This run uses the IHP SG13G2 PDK with a modified .lib file. The gates' delay, capacitance and power values were changed, so the results differ from those of the original IHP SG13G2. The other PDK files (.lef, .gds, wire RC) are unchanged.

--- config.mk ---
export PLATFORM = ihp-sg13g2
export DESIGN_NAME = gon_rr_bus
export DESIGN_NICKNAME = d
export VERILOG_FILES = /design/src/rtl/gon_rr_bus.sv
export SDC_FILE = /design/constraint.sdc
export NUM_CORES = 1
export LEC_CHECK = 0
export BUFFER_PORTS_ARGS = -buffer_cell sg13g2_buf_2
export CORE_MARGIN = 17
export CORE_UTILIZATION = 50
export CTS_CLUSTER_DIAMETER = 120
export DETAILED_ROUTE_END_ITERATION = 8
export GPL_ROUTABILITY_DRIVEN = 0
export GPL_TIMING_DRIVEN = 0
export LIB_FILES = /design/modified/sg13g2_stdcell_typ_1p20V_25C.lib
export PLACE_DENSITY = 0.79
export SKIP_CTS_REPAIR_TIMING = 1
export SLEW_MARGIN = 10
export SYNTH_ARGS = -nofsm -noshare
export SYNTH_HDL_FRONTEND = slang
export SYNTH_SLANG_ARGS = --single-unit
--- constraint.sdc ---
create_clock -name clk -period 4 [get_ports clk]
set_input_delay 0.2 -clock clk [delete_from_list [all_inputs] [get_ports clk]]
set_output_delay 0.2 -clock clk [all_outputs]
set_load 0.005 [all_outputs]
--- src/rtl/gon_rr_bus.sv ---
// gon_rr_bus: buffered GON bus stage. Gathers beats from NUM_MASTER masters
// whose scan-loaded ID matches the broadcast tag, arbitrates among eligible
// masters and queues accepted beats in a FIFO_DEPTH-entry output buffer.
// Optional feature macro: GON_RR_ARB_EN (round-robin arbitration); when it is
// undefined the lowest eligible index wins.
module gon_rr_bus #(
   parameter int NUM_MASTER = 8,
   parameter int ID_BITS    = 4,
   parameter int DATA_W     = 32,
   parameter int FIFO_DEPTH = 2
) (
   input  logic                         clk,
   input  logic                         rst,
   input  logic [ID_BITS-1:0]           tag,
   input  logic                         set_id,
   input  logic [ID_BITS-1:0]           id_scan_in,
   output logic [ID_BITS-1:0]           id_scan_out,
   input  logic [NUM_MASTER-1:0]        master_valid,
   output logic [NUM_MASTER-1:0]        master_ready,
   input  logic [NUM_MASTER*DATA_W-1:0] master_data,
   output logic                         slave_valid,
   input  logic                         slave_ready,
   output logic [DATA_W-1:0]            slave_data
);

   localparam int PTR_W = $clog2(NUM_MASTER);
   localparam int AW    = $clog2(FIFO_DEPTH);
   localparam int CW    = $clog2(FIFO_DEPTH + 1);

   logic [ID_BITS-1:0]    id [NUM_MASTER];
   logic [NUM_MASTER-1:0] elig;
   logic [PTR_W-1:0]      ptr;
   logic [PTR_W-1:0]      gnt_idx;
   logic                  gnt_found;
   logic [DATA_W-1:0]     push_data;
   logic [DATA_W-1:0]     mem [FIFO_DEPTH];
   logic [AW-1:0]         wr_ptr;
   logic [AW-1:0]         rd_ptr;
   logic [CW-1:0]         count;
   logic                  full;
   logic                  push;
   logic                  pop;

   // ID scan chain: shifts toward the highest master index while set_id is high
   always_ff @(posedge clk) begin
      if (!rst) begin
         for (int unsigned k = 0; k < NUM_MASTER; k++) id[k] <= '0;
      end else if (set_id) begin
         id[0] <= id_scan_in;
         for (int unsigned k = 1; k < NUM_MASTER; k++) id[k] <= id[k-1];
      end
   end

   assign id_scan_out = id[NUM_MASTER-1];

   // Eligibility: valid master whose ID matches the tag, suppressed during scan
   always_comb begin
      elig = '0;
      for (int unsigned k = 0; k < NUM_MASTER; k++)
         elig[k] = master_valid[k] & (id[k] == tag) & ~set_id;
   end

   // Grant search: first eligible index at or above ptr, wrapping to 0
   always_comb begin
      int unsigned k;
      gnt_found = 1'b0;
      gnt_idx   = '0;
      push_data = '0;
      k         = 0;
      for (int unsigned i = 0; i < NUM_MASTER; i++) begin
         k = (32'(ptr) + i) % NUM_MASTER;
         if (!gnt_found && elig[k]) begin
            gnt_found = 1'b1;
            gnt_idx   = PTR_W'(k);
            push_data = master_data[DATA_W*k +: DATA_W];
         end
      end
   end

   assign full = (count == CW'(FIFO_DEPTH));

   // Ready to the granted master only; uses registered full so slave_ready
   // has no combinational path here
   always_comb begin
      master_ready = '0;
      if (rst && gnt_found && !full) master_ready[gnt_idx] = 1'b1;
   end

   assign push = |master_ready;
   assign pop  = slave_valid & slave_ready;

`ifdef GON_RR_ARB_EN
   // Round-robin pointer: moves past the master that just transferred
   always_ff @(posedge clk) begin
      if (!rst) begin
         ptr <= '0;
      end else if (push) begin
         ptr <= (gnt_idx == PTR_W'(NUM_MASTER - 1)) ? '0 : gnt_idx + 1'b1;
      end
   end
`else
   assign ptr = '0;
`endif

   // FIFO pointers and occupancy
   always_ff @(posedge clk) begin
      if (!rst) begin
         wr_ptr <= '0;
         rd_ptr <= '0;
         count  <= '0;
      end else begin
         if (push) wr_ptr <= wr_ptr + 1'b1;
         if (pop)  rd_ptr <= rd_ptr + 1'b1;
         case ({push, pop})
            2'b10:   count <= count + 1'b1;
            2'b01:   count <= count - 1'b1;
            default: count <= count;
         endcase
      end
   end

   // FIFO storage; push is already blocked during reset
   always_ff @(posedge clk) begin
      if (push) mem[wr_ptr] <= push_data;
   end

   assign slave_valid = (count != '0);
   assign slave_data  = mem[rd_ptr];

endmodule
--- ihp-sg13g2_excerpts/config.mk ---
# Excerpt of ihp-sg13g2/config.mk
# A value set with ?= is a default, which the design's own settings replace.
export DONT_USE_CELLS += \
sg13g2_lgcp_1 \
sg13g2_sighold \
sg13g2_slgcp_1 \
sg13g2_dfrbp_2
export IO_PLACER_V ?= Metal2
export IO_PLACER_H ?= Metal3
export MIN_ROUTING_LAYER    ?= Metal2
export MAX_ROUTING_LAYER    ?= Metal5
--- ihp-sg13g2_excerpts/tech.lef ---
# Excerpt of ihp-sg13g2/lef/sg13g2_tech.lef
LAYER Metal2
  TYPE ROUTING ;
  DIRECTION VERTICAL ;
  PITCH 0.48 ;
  WIDTH 0.20 ;
END Metal2
LAYER Metal3
  TYPE ROUTING ;
  DIRECTION HORIZONTAL ;
  PITCH 0.42 ;
  WIDTH 0.20 ;
END Metal3
LAYER Metal4
  TYPE ROUTING ;
  DIRECTION VERTICAL ;
  PITCH 0.48 ;
  WIDTH 0.20 ;
END Metal4
LAYER Metal5
  TYPE ROUTING ;
  DIRECTION HORIZONTAL ;
  PITCH 0.42 ;
  WIDTH 0.20 ;
END Metal5
# Excerpt of ihp-sg13g2/lef/sg13g2_stdcell.lef
SITE CoreSite
  CLASS CORE ;
  SIZE 0.48 BY 3.78 ;
END CoreSite
--- ihp-sg13g2_excerpts/setRC.tcl ---
# Excerpt of ihp-sg13g2/setRC.tcl
# Resistance in kohm and capacitance in pF, per um of wire. Final timing uses extracted values instead.
set_layer_rc -layer Metal2 -resistance 2.53519E-03 -capacitance 1.69121E-04
set_layer_rc -layer Metal3 -resistance 1.54329E-03 -capacitance 1.82832E-04
set_layer_rc -layer Metal4 -resistance 6.31424E-04 -capacitance 1.66454E-04
set_layer_rc -layer Metal5 -resistance 6.84051E-04 -capacitance 8.57431E-05
set_wire_rc -signal -resistance 2.07259E-03 -capacitance 1.73072E-04
set_wire_rc -clock -resistance 2.48603E-03 -capacitance 1.44812E-04
--- ihp-sg13g2_excerpts/modified/cells.lib ---
/* modified .lib: these are not the original PDK's values */
/* Excerpt of the modified library that the flow read. Cells: for some kinds of gate, the type with
   the most total area after synthesis of run 1. Some cells of the worst setup path after layout of
   run 1 are included. Some of that path's arcs have their delay table, with only the index points
   near the path's slews and loads. Where several tables fit an arc's edges, the slowest sets its
   delay; tables that set no delay on this path are left out. The other tables are samples, cut to
   their first index points. Other cells, attributes and tables are omitted. */
/* /design/modified/sg13g2_stdcell_typ_1p20V_25C.lib (modified) */
library (sg13g2_stdcell_typ_1p20V_25C) {
  delay_model : table_lookup;
  capacitive_load_unit (1,pf);
  leakage_power_unit : "1pW";
  time_unit : "1ns";
  voltage_unit : "1V";
  nom_voltage : 1.2;
  power_lut_template (POWER_7x7ds1) {
    variable_1 : input_transition_time;
    variable_2 : total_output_net_capacitance;
  }
  lu_table_template (TIMING_DELAY_7x7ds1) {
    variable_1 : input_net_transition;
    variable_2 : total_output_net_capacitance;
  }
  power_lut_template (passive_POWER_7x1ds1) {
    variable_1 : input_transition_time;
  }
  cell (sg13g2_a21oi_1) {
    area : 9.072;
    cell_leakage_power : 88.1473;
    pin (Y) {
      direction : "output";
      function : "!((A1*A2)+B1)";
      max_capacitance : 0.3;
      internal_power () {
        related_pin : "B1";
        rise_power (POWER_7x7ds1) {
          index_1 ("0.0186, 0.0966, 0.174");
          index_2 ("0.001, 0.0234");
          values ( \
            "0.00171973, 0.00206285", \
            "0.00167415, 0.00187201", \
            "0.00179224, 0.00181331" \
          );
        }
      }
    }
    pin (A1) {
      direction : "input";
      capacitance : 0.00364684;
      rise_capacitance : 0.00361296;
      fall_capacitance : 0.00368072;
    }
    pin (A2) {
      direction : "input";
      capacitance : 0.00368988;
      rise_capacitance : 0.00374594;
      fall_capacitance : 0.00363382;
    }
    pin (B1) {
      direction : "input";
      capacitance : 0.00348273;
      rise_capacitance : 0.00356805;
      fall_capacitance : 0.00339743;
    }
  }
  cell (sg13g2_a21oi_2) {
    area : 14.5152;
    pin (Y) {
      direction : "output";
      function : "!((A1*A2)+B1)";
      max_capacitance : 0.6;
      timing () {
        related_pin : "A2";
        timing_sense : negative_unate;
        timing_type : combinational;
        cell_rise (TIMING_DELAY_7x7ds1) {
          index_1 ("0.0966, 0.174, 0.3294");
          index_2 ("0.001, 0.0468");
          values ( \
            "0.0848325, 0.236364", \
            "0.102098, 0.266426", \
            "0.124246, 0.319529" \
          );
        }
      }
    }
    pin (A1) {
      direction : "input";
      capacitance : 0.00703378;
      rise_capacitance : 0.00696731;
      fall_capacitance : 0.00710023;
    }
    pin (A2) {
      direction : "input";
      capacitance : 0.00735714;
      rise_capacitance : 0.00746735;
      fall_capacitance : 0.00724693;
    }
    pin (B1) {
      direction : "input";
      capacitance : 0.00682453;
      rise_capacitance : 0.0069958;
      fall_capacitance : 0.00665326;
    }
  }
  cell (sg13g2_and2_1) {
    area : 9.072;
    cell_leakage_power : 154.123;
    pin (X) {
      direction : "output";
      function : "(A*B)";
      max_capacitance : 0.3;
      timing () {
        related_pin : "A";
        timing_sense : positive_unate;
        timing_type : combinational;
        cell_rise (TIMING_DELAY_7x7ds1) {
          index_1 ("0.0186, 0.0966, 0.174");
          index_2 ("0.001, 0.0234");
          values ( \
            "0.0928165, 0.189115", \
            "0.137882, 0.235543", \
            "0.167455, 0.266273" \
          );
        }
      }
    }
    pin (A) {
      direction : "input";
      capacitance : 0.00236458;
      rise_capacitance : 0.00236626;
      fall_capacitance : 0.00236289;
    }
    pin (B) {
      direction : "input";
      capacitance : 0.00235859;
      rise_capacitance : 0.00240823;
      fall_capacitance : 0.00230895;
    }
  }
  cell (sg13g2_buf_1) {
    area : 7.2576;
    pin (X) {
      direction : "output";
      function : "A";
      max_capacitance : 0.3;
      timing () {
        related_pin : "A";
        timing_sense : positive_unate;
        timing_type : combinational;
        cell_rise (TIMING_DELAY_7x7ds1) {
          index_1 ("0.0186, 0.0966, 0.174");
          index_2 ("0.0648, 0.108");
          values ( \
            "0.281599, 0.428182", \
            "0.322922, 0.469729", \
            "0.34926, 0.495871" \
          );
        }
      }
    }
    pin (A) {
      direction : "input";
      capacitance : 0.00244446;
      rise_capacitance : 0.00247615;
      fall_capacitance : 0.00241277;
    }
  }
  cell (sg13g2_buf_8) {
    area : 23.5872;
    cell_leakage_power : 595.713;
    pin (X) {
      direction : "output";
      function : "A";
      max_capacitance : 2.4;
    }
    pin (A) {
      direction : "input";
      capacitance : 0.00925104;
      rise_capacitance : 0.00940556;
      fall_capacitance : 0.00909654;
    }
  }
  cell (sg13g2_dfrbpq_1) {
    area : 48.9888;
    cell_leakage_power : 484.99;
    pin (Q) {
      direction : "output";
      function : "IQ";
      max_capacitance : 0.3;
      timing () {
        related_pin : "CLK";
        timing_sense : non_unate;
        timing_type : rising_edge;
        cell_rise (TIMING_DELAY_7x7ds1) {
          index_1 ("0.0186, 0.0966, 0.174");
          index_2 ("0.001, 0.0234, 0.039");
          values ( \
            "0.229779, 0.325687, 0.389362", \
            "0.285008, 0.381762, 0.445607", \
            "0.322741, 0.419318, 0.483146" \
          );
        }
      }
    }
    pin (CLK) {
      direction : "input";
      capacitance : 0.00326822;
      rise_capacitance : 0.00350383;
      fall_capacitance : 0.00299334;
      internal_power () {
        rise_power (passive_POWER_7x1ds1) {
          index_1 ("0.0186, 0.0966");
          values ( \
            "0.00718042, 0.00692933" \
          );
        }
      }
    }
    pin (D) {
      direction : "input";
      capacitance : 0.00167515;
      rise_capacitance : 0.00166325;
      fall_capacitance : 0.00168707;
    }
    pin (RESET_B) {
      direction : "input";
      capacitance : 0.00600226;
      rise_capacitance : 0.00601398;
      fall_capacitance : 0.00599249;
    }
    ff (IQ,IQN) {
      clear : "RESET_B'";
      clocked_on : "CLK";
      next_state : "D";
    }
  }
  cell (sg13g2_inv_1) {
    area : 5.4432;
    cell_leakage_power : 61.7431;
    pin (Y) {
      direction : "output";
      function : "!(A)";
      max_capacitance : 0.3;
      timing () {
        related_pin : "A";
        timing_sense : negative_unate;
        timing_type : combinational;
        cell_rise (TIMING_DELAY_7x7ds1) {
          index_1 ("0.0186, 0.0966, 0.174");
          index_2 ("0.001, 0.0234");
          values ( \
            "0.0172743, 0.0713134", \
            "0.0334601, 0.106998", \
            "0.0415458, 0.135265" \
          );
        }
      }
    }
    pin (A) {
      direction : "input";
      capacitance : 0.00401443;
      rise_capacitance : 0.00408688;
      fall_capacitance : 0.00394199;
    }
  }
  cell (sg13g2_mux2_1) {
    area : 18.144;
    cell_leakage_power : 197.071;
    pin (X) {
      direction : "output";
      function : "(!S*A0)+(S*A1)";
      max_capacitance : 0.3;
      timing () {
        related_pin : "A0";
        timing_sense : positive_unate;
        timing_type : combinational;
        cell_rise (TIMING_DELAY_7x7ds1) {
          index_1 ("0.0186, 0.0966");
          index_2 ("0.001, 0.0234, 0.039");
          values ( \
            "0.068431, 0.1296, 0.168049", \
            "0.0991918, 0.160649, 0.199182" \
          );
        }
      }
      internal_power () {
        related_pin : "S";
        rise_power (POWER_7x7ds1) {
          index_1 ("0.0186, 0.0966");
          index_2 ("0.001, 0.0234, 0.039");
          values ( \
            "0.00762449, 0.00794419, 0.00796729", \
            "0.00754776, 0.00785125, 0.00790031" \
          );
        }
      }
    }
    pin (A0) {
      direction : "input";
      capacitance : 0.00342008;
      rise_capacitance : 0.0034723;
      fall_capacitance : 0.00336784;
    }
    pin (A1) {
      direction : "input";
      capacitance : 0.00354807;
      rise_capacitance : 0.00360009;
      fall_capacitance : 0.00349605;
    }
    pin (S) {
      direction : "input";
      capacitance : 0.00621188;
      rise_capacitance : 0.00626881;
      fall_capacitance : 0.00615496;
    }
  }
  cell (sg13g2_nand4_1) {
    area : 10.8864;
    cell_leakage_power : 104.392;
    pin (Y) {
      direction : "output";
      function : "!(A*B*C*D)";
      max_capacitance : 0.3;
      timing () {
        related_pin : "D";
        timing_sense : negative_unate;
        timing_type : combinational;
        cell_fall (TIMING_DELAY_7x7ds1) {
          index_1 ("0.0186, 0.0966, 0.174, 0.3294");
          index_2 ("0.001, 0.0234");
          values ( \
            "0.0705129, 0.221756", \
            "0.0924749, 0.246487", \
            "0.107525, 0.266421", \
            "0.129616, 0.300913" \
          );
        }
      }
    }
    pin (A) {
      direction : "input";
      capacitance : 0.00384718;
      rise_capacitance : 0.00388931;
      fall_capacitance : 0.00380504;
    }
    pin (B) {
      direction : "input";
      capacitance : 0.00403386;
      rise_capacitance : 0.00416335;
      fall_capacitance : 0.00390434;
    }
    pin (C) {
      direction : "input";
      capacitance : 0.00405895;
      rise_capacitance : 0.00420548;
      fall_capacitance : 0.00391242;
    }
    pin (D) {
      direction : "input";
      capacitance : 0.00401912;
      rise_capacitance : 0.0041825;
      fall_capacitance : 0.00385574;
    }
  }
  cell (sg13g2_nor4_2) {
    area : 21.7728;
    cell_leakage_power : 105.754;
    pin (Y) {
      direction : "output";
      function : "!(A+B+C+D)";
      max_capacitance : 0.6;
      timing () {
        related_pin : "B";
        timing_sense : negative_unate;
        timing_type : combinational;
        cell_fall (TIMING_DELAY_7x7ds1) {
          index_1 ("0.3294, 0.6408, 1.263");
          index_2 ("0.001, 0.0468");
          values ( \
            "0.11029, 0.235511", \
            "0.146266, 0.322226", \
            "0.18971, 0.443456" \
          );
        }
      }
    }
    pin (A) {
      direction : "input";
      capacitance : 0.00812002;
      rise_capacitance : 0.00802621;
      fall_capacitance : 0.00821381;
    }
    pin (B) {
      direction : "input";
      capacitance : 0.0080612;
      rise_capacitance : 0.00803673;
      fall_capacitance : 0.00808564;
    }
    pin (C) {
      direction : "input";
      capacitance : 0.0079976;
      rise_capacitance : 0.00803721;
      fall_capacitance : 0.007958;
    }
    pin (D) {
      direction : "input";
      capacitance : 0.0078029;
      rise_capacitance : 0.00806334;
      fall_capacitance : 0.00754246;
    }
  }
  cell (sg13g2_o21ai_1) {
    area : 9.072;
    cell_leakage_power : 125.374;
    pin (Y) {
      direction : "output";
      function : "!((A1+A2)*B1)";
      max_capacitance : 0.3;
      timing () {
        related_pin : "A1";
        timing_sense : negative_unate;
        timing_type : combinational;
        cell_rise (TIMING_DELAY_7x7ds1) {
          index_1 ("0.0186, 0.0966");
          index_2 ("0.001, 0.0234");
          values ( \
            "0.0614942, 0.205737", \
            "0.0877204, 0.235549" \
          );
        }
      }
    }
    pin (A1) {
      direction : "input";
      capacitance : 0.00323669;
      rise_capacitance : 0.00332561;
      fall_capacitance : 0.00314776;
    }
    pin (A2) {
      direction : "input";
      capacitance : 0.00320698;
      rise_capacitance : 0.00338644;
      fall_capacitance : 0.00302751;
    }
    pin (B1) {
      direction : "input";
      capacitance : 0.00308124;
      rise_capacitance : 0.00316764;
      fall_capacitance : 0.00299485;
    }
  }
  cell (sg13g2_or2_1) {
    area : 9.072;
    cell_leakage_power : 87.3202;
    pin (X) {
      direction : "output";
      function : "(A+B)";
      max_capacitance : 0.3;
      timing () {
        related_pin : "A";
        timing_sense : positive_unate;
        timing_type : combinational;
        cell_rise (TIMING_DELAY_7x7ds1) {
          index_1 ("0.0186, 0.0966, 0.174");
          index_2 ("0.001, 0.0234, 0.039");
          values ( \
            "0.0665127, 0.144362, 0.195613", \
            "0.110366, 0.188833, 0.240147", \
            "0.138646, 0.21814, 0.269405" \
          );
        }
      }
    }
    pin (A) {
      direction : "input";
      capacitance : 0.00313531;
      rise_capacitance : 0.00312331;
      fall_capacitance : 0.0031473;
    }
    pin (B) {
      direction : "input";
      capacitance : 0.00291734;
      rise_capacitance : 0.00298318;
      fall_capacitance : 0.00285149;
    }
  }
  cell (sg13g2_tiehi) {
    area : 7.2576;
    cell_leakage_power : 38.9043;
    pin (L_HI) {
      direction : "output";
      function : "1";
    }
  }
  cell (sg13g2_xnor2_1) {
    area : 14.5152;
    pin (Y) {
      direction : "output";
      function : "!(A^B)";
      max_capacitance : 0.3;
      timing () {
        related_pin : "A";
        timing_sense : positive_unate;
        timing_type : combinational;
        when : "B";
        cell_rise (TIMING_DELAY_7x7ds1) {
          index_1 ("0.0186, 0.0966, 0.174");
          index_2 ("0.001, 0.0234");
          values ( \
            "0.085322, 0.164857", \
            "0.121575, 0.202261", \
            "0.146373, 0.228359" \
          );
        }
      }
    }
    pin (A) {
      direction : "input";
      capacitance : 0.00758942;
      rise_capacitance : 0.00763422;
      fall_capacitance : 0.00754461;
    }
    pin (B) {
      direction : "input";
      capacitance : 0.00686922;
      rise_capacitance : 0.00689797;
      fall_capacitance : 0.00684046;
    }
  }
  cell (sg13g2_xor2_1) {
    area : 14.5152;
    cell_leakage_power : 182.969;
    pin (X) {
      direction : "output";
      function : "(A^B)";
      max_capacitance : 0.3;
    }
    pin (A) {
      direction : "input";
      capacitance : 0.00775611;
      rise_capacitance : 0.00784843;
      fall_capacitance : 0.00766379;
    }
    pin (B) {
      direction : "input";
      capacitance : 0.00693307;
      rise_capacitance : 0.00704264;
      fall_capacitance : 0.00682351;
    }
  }
}
The following results are with the modified .lib, not the original.
[Yosys cells after proc, flatten, opt, wreduce, memory -nomap -nowiden]
Memory sizes are Yosys's and may differ from the RTL's. A register that Yosys moved wholly into a read port is not among the register bits.
Cells that the tools add are included.
Storage, ports and cells
  register bits after elaboration: 4
  RAM bits: 96
  input port bits: 276
  output and inout bits: 45
  word-level logic and storage cells: 112
  memories: 2
Operators by class
  add/subtract/negate cells: 4
  magnitude comparators: 2
  equality and inequality tests: 11
  mux-type cells: 43
  bitwise operators: 26
  reductions and logical operators: 21
Memories
  mem: depth 2, width 32, rd ports 1, clocked after memory_dff 1, wr ports 1, line 36  | logic [DATA_W-1:0] mem [FIFO_DEPTH];
  id: depth 8, width 4, rd ports 8, clocked after memory_dff 0, wr ports 8, line 30  | logic [ID_BITS-1:0] id [NUM_MASTER];
Operator list (count)
  32-bit two-way mux: 8
  4-bit equality test: 8
  4-bit two-way mux: 8
  1-bit two-way mux: 18
  3-bit two-way mux: 6
  1-bit bitwise AND: 17
  1-bit logical AND: 10
  1-bit logical NOT: 8
  8-bit two-way mux: 1
  1-bit OR: 8
  8-bit OR reduction: 1
  2-bit equality test (second input constant): 2
  3-bit by 4-bit < comparator with 1-bit output (second input constant): 1
  2-bit case mux with 2 select lines: 1
  2-bit nonzero test: 2
  1-bit demux with 3-bit select: 1
  3-bit by 1-bit greater-or-equal comparator with 1-bit output (second input constant): 1
  1-bit adder (second input constant): 2
  2-bit by 1-bit adder with 2-bit output (second input constant): 1
  2-bit by 1-bit equality test with 1-bit output (second input constant): 1
  2-bit by 1-bit subtractor with 2-bit output (second input constant): 1
  1-bit inverter: 1

[Longest topological paths before layout]
Gate-level depths: netlist of run 1.
An unclocked memory read counts as a cell.
  depth in word-level cells: 34
  gate-level depth with buffers: 12

[Worst setup path before layout of run 1]
Ideal clock, no wire load.
  path kind: reg-to-reg
  start: memory id[6][1] (netlist: id[1][9])
  end: memory mem[0][10]
  setup time: 0.188 ns
  arrival time: 1.712 ns
  path slack: 2.100 ns
  stages on the path, launching flop included: 10
  buffers on the path: 2
  period minus slack after synthesis: 1.900 ns
  cells stage by stage: dfrbpq_1 -> xnor2_1 -> nand4_1 -> nor4_2 -> or3_1 -> buf_8 -> buf_16 -> nor3_2 -> nor4_2 -> a21oi_1
RTL lines (line)
  start: declaration: 30
  end: declaration: 36

[The excerpt's cells in the synthesized netlist of run 1]
Cells by type
  dfrbpq_1: count 101, area 4947.9 um2
  a21oi_1: count 129, area 1170.3 um2
  mux2_1: count 63, area 1143.1 um2
  nor4_2: count 34, area 740.3 um2
  inv_1: count 132, area 718.5 um2
  buf_8: count 25, area 589.7 um2
  nand4_1: count 35, area 381.0 um2
  and2_1: count 40, area 362.9 um2
  xor2_1: count 22, area 319.3 um2
  buf_1: count 40, area 290.3 um2
  xnor2_1: count 10, area 145.2 um2
  o21ai_1: count 5, area 45.4 um2
  a21oi_2: count 2, area 29.0 um2
  or2_1: count 2, area 18.1 um2
  tiehi: count 1, area 7.3 um2
  other types (19): count 298, area 3406.2 um2
  total: count 939, area 14314.3 um2

[Slew, load and delay along the final worst setup path of run 1]
Extracted parasitics: loads include the wires, and delays are computed at the effective capacitance, not at the whole load.
Launch
  path kind: reg-to-reg
  clock arrival at the launching flip-flop: 0.3843 ns
Arc by arc
  dfrbpq_1: pins CLK to Q, edges rise to rise, wire delay to the input 0.0000 ns, input transition 0.0392 ns, load capacitance 0.0210 pF, arc delay 0.3300 ns
  xnor2_1: pins A to Y, edges rise to rise, wire delay to the input 0.0003 ns, input transition 0.1359 ns, load capacitance 0.0070 pF, arc delay 0.1560 ns
  nand4_1: pins D to Y, edges rise to fall, wire delay to the input 0.0001 ns, input transition 0.1102 ns, load capacitance 0.0084 pF, arc delay 0.1461 ns
  nor4_2: pins D to Y, edges fall to rise, wire delay to the input 0.0000 ns, input transition 0.1073 ns, load capacitance 0.0862 pF, arc delay 0.6322 ns
  nor4_2: pins B to Y, edges rise to fall, wire delay to the input 0.0017 ns, input transition 0.7916 ns, load capacitance 0.0213 pF, arc delay 0.2432 ns
  a21oi_2: pins A2 to Y, edges fall to rise, wire delay to the input 0.0002 ns, input transition 0.1800 ns, load capacitance 0.0110 pF, arc delay 0.1389 ns
  buf_8: pins A to X, edges rise to rise, wire delay to the input 0.0001 ns, input transition 0.0899 ns, load capacitance 0.0171 pF, arc delay 0.1181 ns
  buf_1: pins A to X, edges rise to rise, wire delay to the input 0.0001 ns, input transition 0.0307 ns, load capacitance 0.0922 pF, arc delay 0.3801 ns
  buf_16: pins A to X, edges rise to rise, wire delay to the input 0.0018 ns, input transition 0.4606 ns, load capacitance 0.0378 pF, arc delay 0.2226 ns
  buf_1: pins A to X, edges rise to rise, wire delay to the input 0.0004 ns, input transition 0.0520 ns, load capacitance 0.0904 pF, arc delay 0.3844 ns
  nor2_2: pins B to Y, edges rise to fall, wire delay to the input 0.0024 ns, input transition 0.4518 ns, load capacitance 0.0062 pF, arc delay 0.0954 ns
  a21oi_1: pins B1 to Y, edges fall to rise, wire delay to the input 0.0000 ns, input transition 0.0804 ns, load capacitance 0.0070 pF, arc delay 0.1114 ns
At the end point
  arrival time: 3.3500 ns
  data required time: 4.1883 ns
  path slack: 0.8382 ns

The following results are with the modified .lib, not the original.
==> flow_metrics.tcl, run 1 <==
set metrics [dict create \
    finalInstanceArea_um2 19300 \
    synth_warnings 1 \
    syn_area_per_cell_um2 15.2 \
    io_pins 321 \
    yosys-top-cells-area "dfrbpq_1 35%, a21oi_1 8.2%, mux2_1 8.0%" \
    p_total_mw 2.41 \
    hold_path.class "input pin to flop" \
    port_buffers 315 \
    cts_tree "built" \
    synth_cell_types 34 \
    core-area_um2 28000 \
    final-max-slew-violation-count 0 \
    cellPowerDensity_nw_per_um2 125 \
    worst_ep_arrival_time_ps 3350 \
    nets 1724 \
    taps 0 \
    relSlewSlack_pct 68.4 \
    synth_area_um2 14300 \
    clock-sinks 101 \
    hold_violations 0 \
    crit_fanout 8 \
    yosys.area_share.simple_pct 24.1 \
    fmax_mhz 316 \
    die_x_um 203 \
    clk_latency_ps 390 \
    dpl_cell_area_um2 18400 \
    vias_per_cell 5.83 \
    cts_buffers 17 \
    num_rows 44 \
    synth_mux_area_share_pct 7.99 \
    path_clk_slew_ps 40 \
    fin_tns_setup_ps 0 \
    drv_fanout 1 \
    dp_cells 1429 \
    syn_inst 939 \
    finClkSkew_ps 4.89 \
    ys_seq_elements 101 \
    fp.dieH_um 203 \
    rsz0062_at_grt "no" \
    synth_top_area_share_pct 34.6 \
    routedWlPerCell_um 30.9 \
    drc_errors 0 \
    cts-root-buf "buf_8" \
    drtPass1Iterations 4 \
    cp-end-kind "flop" \
    drive_gt1_share_pct 32.3 \
    grt_pass1_vias 8482 \
    postRouteAntennaNets 0 \
    setup_viol_count_final 0 \
    drt_iter0_drc 628 \
    antenna_found_initial 0 \
    post-place-ws_ps 638 \
    finalCriticalPeriod_ps 3160 \
    layout_setup_ws_ps 838 \
    grt_use_total_pct 14.3 \
    ir_worst_vdd_mv 2.46 \
    instances_no_fill 1457 \
    reg2reg_slack_ps 840 \
    maxCapViolCount 0 \
    yosysSeqAreaShare_pct 34.6 \
    path_cells "xnor2_1 > nand4_1 > nor4_2 > nor4_2 > a21oi_2 > buf_8 > buf_1 > buf_16 > buf_1 > nor2_2 > a21oi_1" \
    routed_wl_mm 45.0 \
    n_antenna_cell 0 \
    slowest_delay_ps 630 \
    grt_max_degree 17 \
    grt_pass1_wl_mm 65.4 \
    p_leak_nw 500 \
    startpoint_type "flop" \
    dieArea_um2 41300 \
    dr_total_vias 8488 \
    yosysTopAreaCell "dfrbpq_1" \
    status "finished, violations left" \
    synth_xor_area_share_pct 3.24 \
    fin_crit_sh_pct 79.0 \
    cts_max_level 4 \
    hpwl_mm 38.3 \
    crit_type "flop to flop" \
    start_util_pct 51.1 \
    synth_compound_area_share_pct 14.7 \
    synth_comb_area_leader "simple AND/OR/NAND/NOR gates" \
    crit_slowest_cell "nor4_2" \
    area_growth_pct 34.5 \
    cp_data_required_time_ps 4190 \
    tightest_slew_ps 792 \
    violations "fanout limit" \
    clockBufferDepth 2 \
    overflow 0 \
]
==> cells by family (layout without fill, tap and decap cells) <==
kind of cell	count (synthesis)	in the layout
mux	63	63
other cells	1	101
flops	101	101
compound gates	204	204
simple gates	311	311
xor+xnor	32	32
buf+inv	227	645
==> layer usage <==
metal | vias up | GRT usage (%) | wire, um
Metal1 | 4252 | - | -
Metal4 | 4 | 0.215 | 2160
Metal2 | 3866 | 34.8 | 21900
Metal3 | 366 | 23.5 | 20900
Metal5 | - | 0 | 28
==> critical path: cells and delay by family, from the launching register on <==
family	cells	cell delay, ps
buffers and inverters	4	1100
xor gates and xnor gates	1	160
AOI/OAI and AO/OA	2	250
and+or+nand+nor	4	1120
DFF	1	330
==> worst paths after layout <==
kind / start / endpoint / cells past startpoint
worst max-delay path: id[1][9] / mem[0][8] / 11
worst min-delay path: id_scan_in[2] / id[0][2] / 3
worst max register to register: id[1][9] / mem[0][8] / 11
worst min register to register: mem[1][28] / mem[1][28] / 2
==> sequential cells by signal, summed over array words and instances, names as in the netlist, named ones only <==
signal / cells
id: 32
wr_ptr: 1
rd_ptr: 1
mem: 64
count: 2
==> placed cells by master (no fill, tap or decap), types with 4 or more instances in the layout <==
| cell type | Yosys | routed |
|---|---|---|
| mux2_1 | 63 | 63 |
| and2_1 | 40 | 40 |
| nand3_1 | 34 | 34 |
| tiehi | 1 | 101 |
| a22oi_1 | 34 | 34 |
| nand2_1 | 6 | 6 |
| buf_8 | 25 | 26 |
| nor3_1 | 14 | 14 |
| nand2b_1 | 4 | 4 |
| a21oi_1 | 129 | 129 |
| xnor2_1 | 10 | 10 |
| buf_2 | 15 | 330 |
| dfrbpq_1 | 101 | 101 |
| nor2_1 | 80 | 80 |
| nand4_1 | 35 | 35 |
| a221oi_1 | 33 | 33 |
| buf_16 | 8 | 24 |
| nor2_2 | 18 | 18 |
| and3_1 | 6 | 6 |
| buf_1 | 40 | 115 |
| nor2b_1 | 4 | 4 |
| inv_1 | 132 | 143 |
| xor2_1 | 22 | 22 |
| nor4_2 | 34 | 34 |
| nor3_2 | 30 | 30 |
| buf_4 | 6 | 6 |
| o21ai_1 | 5 | 5 |
==> area by class of cell <==
cell class	instances	area, um^2
Clock buffer	17	749
Tie cell	101	733
Sequential cell	101	4950
Inverter	133	729
Timing Repair Buffer	390	3400
Multi-Input combinational cell	610	7170
Clock inverter	11	59.9
Fill cell	1453	8770
Buffer	94	1470
==> metrics by stage <==
step / utilization [%] / hold slack, ps
finish: 68.7 / 122
global route: 68.7 / 97.1
CTS: 68.7 / 95.9
detailed placement: 65.8 / 420
global placement: 63.9 / 414
floorplan: - / 401
==> cell usage after synthesis, drive strengths merged <==
cell type  instances
inv              133
a21oi            131
dfrbpq           101
nor2              98
buf               94
mux2              63
nor3              44
and2              40
nand4             35
a22oi             34
nand3             34
nor4              34
a221oi            33
xor2              22
xnor2             10
and3               6
nand2              6
o21ai              5
nand2b             4
nor2b              4
and4               2
or2                2
a21o               1
nand3b             1
or3                1
tiehi              1
==> power by group <==
group          internal (mW)  switching (mW)  total (mW)
Sequential              1.07          0.0941        1.16
Clock                  0.377           0.342       0.720
Combinational          0.226           0.302       0.528
Power figures use the tool's default switching activity.
==> run 2: changes to the inputs <==
CORE_UTILIZATION = 48   (was 50)
PLACE_DENSITY = 0.8   (was 0.79)
clock period = 2.85 ns   (was 4 ns; I/O delays follow)
The following results are with the modified .lib, not the original.
==> run 2 against run 1 <==
The flow still finishes with violations (fanout limit); total power grew 40%; fmax grew 19%; utilization shrank 2.8 points; hold slack lost 63 ps; routed wire length grew 1.4%; die area grew 3.5%; via count grew 0.80%; flip-flop and latch count is the same; worst setup slack lost 650 ps; first-iteration DRC count grew 2.1%; critical path type unchanged.
==> flow_metrics.tcl, run 2 (same netlist as run 1, synthesis figures left out) <==
set metrics [dict create \
    violations "fanout limit" \
    hpwl_mm 38.7 \
    overflow 0 \
    fmax_mhz 376 \
    cp_common_cell "buf_2" \
    postRouteAntennaNets 0 \
    post-place-ws_ps -395 \
    cts_tree "built" \
    path_cells "xnor2_1 > and3_1 > buf_2 > a22oi_1 > and2_1 > buf_2 > a21oi_2 > buf_8 > buf_2 > buf_4 > buf_1 > a21oi_1" \
    setup_viol_count_final 0 \
    cts-root-buf "buf_8" \
    drtPass1Iterations 4 \
    ir_worst_vdd_mv 3.22 \
    reg2reg_slack_ps 190 \
    fin_tns_setup_ps 0 \
    cp-end-kind "flop" \
    clockBufferDepth 2 \
    port_buffers 315 \
    worst_ep_arrival_time_ps 2840 \
    n_antenna_cell 0 \
    crit_cells 12 \
    final_cell_mix "340 x buf_2, 143 x inv_1, 129 x a21oi_1" \
    dr_wl_metal3_mm 21.0 \
    p_total_mw 3.39 \
    clock-sinks 101 \
    instances_no_fill 1462 \
    vias_per_cell 5.85 \
    startpoint_type "flop" \
    p_leak_nw 557 \
    relSlewSlack_pct 80.2 \
    nets 1729 \
    finalCriticalPeriod_ps 2660 \
    drt_iter0_drc 641 \
    status "finished, violations left" \
    cp_data_required_time_ps 3040 \
    critPathBufInv 6 \
    drc_errors 0 \
    reg_top3 "mem x64, id x32, count x2" \
    taps 0 \
    grt_use_total_pct 13.9 \
    final_common_cell "buf_2" \
    maxCapViolCount 0 \
    hold_violations 0 \
    startpoint "id[0][11]" \
    io_pins 321 \
    num_rows 45 \
    cts_buffers 17 \
    crit_type "flop to flop" \
    routed_wl_mm 45.7 \
    antenna_found_initial 0 \
    rsz0062_at_grt "no" \
    cellPowerDensity_nw_per_um2 176 \
    regMostFlops "mem" \
    grt_pass1_wl_mm 65.5 \
    cp_top_family "buffers and inverters" \
    path_clk_slew_ps 40 \
    worstReg2RegStart "id[0][11]" \
    drv_fanout 1 \
    final-max-slew-violation-count 0 \
    largest_reg_flops 64 \
    dr_total_vias 8556 \
    routedWlPerCell_um 31.2 \
    start_util_pct 48.8 \
    hold_ws_ps 59.3 \
    crit_end "mem[0][9]" \
    grt_pass1_vias 8712 \
    crit_fanout 8 \
    dr_wl_metal4_mm 2.59 \
    fp.dieH_um 207 \
    tightest_slew_ps 497 \
    grt_max_degree 17 \
    die_x_um 207 \
    hold_path.class "input pin to flop" \
    dp_cells 1429 \
    fin_crit_sh_pct 93.3 \
    area_growth_pct 34.9 \
    metal2_length_mm 22.0 \
    crit_slowest_cell "dfrbpq_1" \
    slowest_delay_ps 320 \
    cts_max_level 4 \
    r2r_cells 12 \
    layout_setup_ws_ps 192 \
    clk_latency_ps 390 \
    dieArea_um2 42700 \
    drive_gt1_share_pct 32.9 \
    finClkSkew_ps 4.16 \
    core-area_um2 29300 \
    regToRegEndpoint "mem[0][9]" \
]
[run 2: layout make-up]
class / instances / area, um^2
inverter: 133 / 729
timing repair buffer: 395 / 3460
multi-input combinational: 610 / 7170
buffer: 94 / 1470
clock buffer: 17 / 749
clock inverter: 11 / 59.9
fill: 1537 / 10000
tie: 101 / 733
sequential: 101 / 4950
[run 2: worst min path at each step]
stage | from | end | cells past startpoint
2_1_floorplan | slave_ready | count[1] | 3
3_3_place_gp | mem[1][7] | mem[1][7] | 2
3_5_place_dp | mem[0][4] | mem[0][4] | 2
4_1_cts | id_scan_in[1] | id[0][1] | 3
5_1_grt | id_scan_in[1] | id[0][1] | 3
6_report | id_scan_in[1] | id[0][1] | 3
[run 2: through the flow]
step / cell area, um^2 / util (%)
after floorplan: 15000 / -
after global placement: 17900 / 61.1
after detailed placement: 18400 / 62.9
after CTS: 19300 / 65.7
after global routing: 19300 / 65.9
final: 19300 / 65.9
[run 2: tightest hold or removal path, stage by stage]
cell,delay (ps)
buf_2,70
mux2_1,90
and2_1,90
[run 2: power breakdown]
part           switching, mW  internal, mW  total, mW
combinational          0.424         0.318      0.742
sequential             0.132          1.50       1.63
clock                  0.483         0.529       1.01
total                   1.04          2.35       3.39
[run 2: layer usage]
metal   GRT usage [%]  part of all wire (%)  up-vias
Metal5              0                  0.19        -
Metal4          0.768                   5.7       10
Metal3           22.9                    46      371
Metal2           33.2                    48     3923
Metal1              -                     -     4252
==> run 3: changes to the inputs <==
CORE_ASPECT_RATIO = 0.75   (was not set)
The following results are with the modified .lib, not the original.
==> run 3 against run 2 <==
The flow still finishes with violations (fanout limit); die area is 0.29% higher; clock power hardly changed; non-clock buffer count is 1 lower; via count is 1.5% higher; clock skew is 3.7 ps higher; register-to-register slack worse by 40 ps; total power is 0.69% higher; sequential share of layout area hardly changed; clock-buffer cell count stayed put; first-iteration DRC count is 17% higher.
==> flow_metrics.tcl, run 3 (same netlist as run 1, synthesis figures left out) <==
set metrics [dict create \
    clock-sinks 101 \
    fin_crit_sh_pct 94.8 \
    cp-end-kind "flop" \
    drv_fanout 1 \
    vias_per_cell 5.95 \
    postRouteAntennaNets 0 \
    crit_fanout 8 \
    dr_wl_metal4_mm 3.35 \
    start_util_pct 48.9 \
    cp_data_required_time_ps 3040 \
    fp.dieH_um 184 \
    dp_cells 1429 \
    dr_wl_metal3_mm 21.8 \
    drtPass1Iterations 5 \
    crit_type "flop to flop" \
    clk_latency_ps 400 \
    finalCriticalPeriod_ps 2700 \
    setup_viol_count_final 0 \
    io_pins 321 \
    dieArea_um2 42800 \
    p_total_mw 3.41 \
    p_leak_nw 566 \
    power_frac_seq_pct 48.0 \
    cellPowerDensity_nw_per_um2 177 \
    num_rows 39 \
    cts-root-buf "buf_8" \
    path_clk_slew_ps 40 \
    final_util_pct 65.9 \
    hold_path.class "input pin to flop" \
    startpoint_type "flop" \
    r2r_cells 12 \
    regMostFlops "mem" \
    crit_slowest_cell "a221oi_1" \
    grt_use_total_pct 14.5 \
    grt_pass1_vias 8876 \
    path_cells "xor2_1 > nor3_1 > and4_1 > buf_2 > buf_4 > buf_2 > buf_2 > buf_1 > a21oi_1 > a221oi_1 > nor4_2 > a21oi_1" \
    drt_iter0_drc 751 \
    taps 0 \
    drc_errors 0 \
    clock_power_share_pct 29.5 \
    hpwl_mm 41.1 \
    nets 1728 \
    cp_common_cell "buf_2" \
    reg_top3 "mem x64, id x32, count x2" \
    core-area_um2 29300 \
    routedWlPerCell_um 33.0 \
    hold_ws_ps 63.1 \
    antenna_found_initial 0 \
    routed_wl_mm 48.2 \
    multi_input_area_um2 7170 \
    drive_gt1_share_pct 32.8 \
    die_x_um 233 \
    final_cell_mix "337 x buf_2, 143 x inv_1, 129 x a21oi_1" \
    regToRegEndpoint "mem[1][4]" \
    maxCapViolCount 0 \
    hp-start "id_scan_in[3]" \
    fmax_mhz 370 \
    cts_max_level 4 \
    area_growth_pct 34.9 \
    status "finished, violations left" \
    final_common_cell "buf_2" \
    p_sw_mw 1.06 \
    finClkSkew_ps 7.86 \
    worstReg2RegStart "id[1][2]" \
    reg2reg_slack_ps 150 \
    p_int_mw 2.35 \
    grt_max_degree 17 \
    crit_end "mem[1][4]" \
    n_antenna_cell 0 \
    cts_tree "built" \
    seqCellArea_um2 4950 \
    tightest_slew_ps 498 \
    clockBufferDepth 2 \
    largest_reg_flops 64 \
    slowest_delay_ps 330 \
    grt_pass1_wl_mm 68.4 \
    ir_worst_vdd_mv 8.74 \
    worst_ep_arrival_time_ps 2890 \
    startpoint "id[1][2]" \
    combPwrFrac_pct 22.5 \
    violations "fanout limit" \
    dr_total_vias 8687 \
    metal2_length_mm 22.2 \
    instances_no_fill 1461 \
    relSlewSlack_pct 80.1 \
    hold_violations 0 \
    final-max-slew-violation-count 0 \
    overflow 0 \
    cts_buffers 17 \
    fillers 1486 \
    port_buffers 315 \
    rsz0062_at_grt "no" \
    switching_share_pct 31.1 \
]
## run 3: worst max-delay path: cells and delay by family (launching register included)
kind / cells / cell delay (ps)
buf+inv: 5 / 920
simple gates: 3 / 570
compound gates: 3 / 530
flops: 1 / 320
xor+xnor: 1 / 160
## run 3: through the flow
step	cell area [um^2]	setup TNS (ps)	worst slack (ps)
floorplan	15000	0	950
global placement	17900	0	400
detailed placement	18400	-9520	-333
CTS	19300	-5570	-269
global route	19300	0	15.9
finish	19300	0	149
## run 3: worst min path at each step
stage	end	cells past startpoint
floorplan	count[1]	3
global placement	mem[1][1]	2
detailed placement	mem[1][16]	2
CTS	id[0][3]	3
global route	id[0][1]	3
finish	id[0][3]	3
## run 3: power groups by stage
stage                     Combinational (mW)  Sequential [mW]  Clock (mW)
after global routing                   0.843             1.65        1.07
after CTS                              0.761             1.63        1.02
after global placement                 0.718             1.63           0
final                                  0.768             1.64        1.01
after floorplan                        0.407             1.62           0
after detailed placement               0.752             1.65           0
## run 3: final cells by class
type	count	area share, %
inverters	133	3.78
tie cells	101	3.80
plain buffers	94	7.59
clock inverters	11	0.310
clock buffers	17	3.88
multi-input cells	610	37.1
flip-flops and latches	101	25.6
repair buffers	394	17.9
## run 3: per-layer routing
layer	track usage [%]	part of all wire, %	up-vias
Metal1	-	-	4242
Metal2	33.3	46	3925
Metal3	23.9	45	473
Metal4	1.06	6.9	47
Metal5	0.694	1.5	-
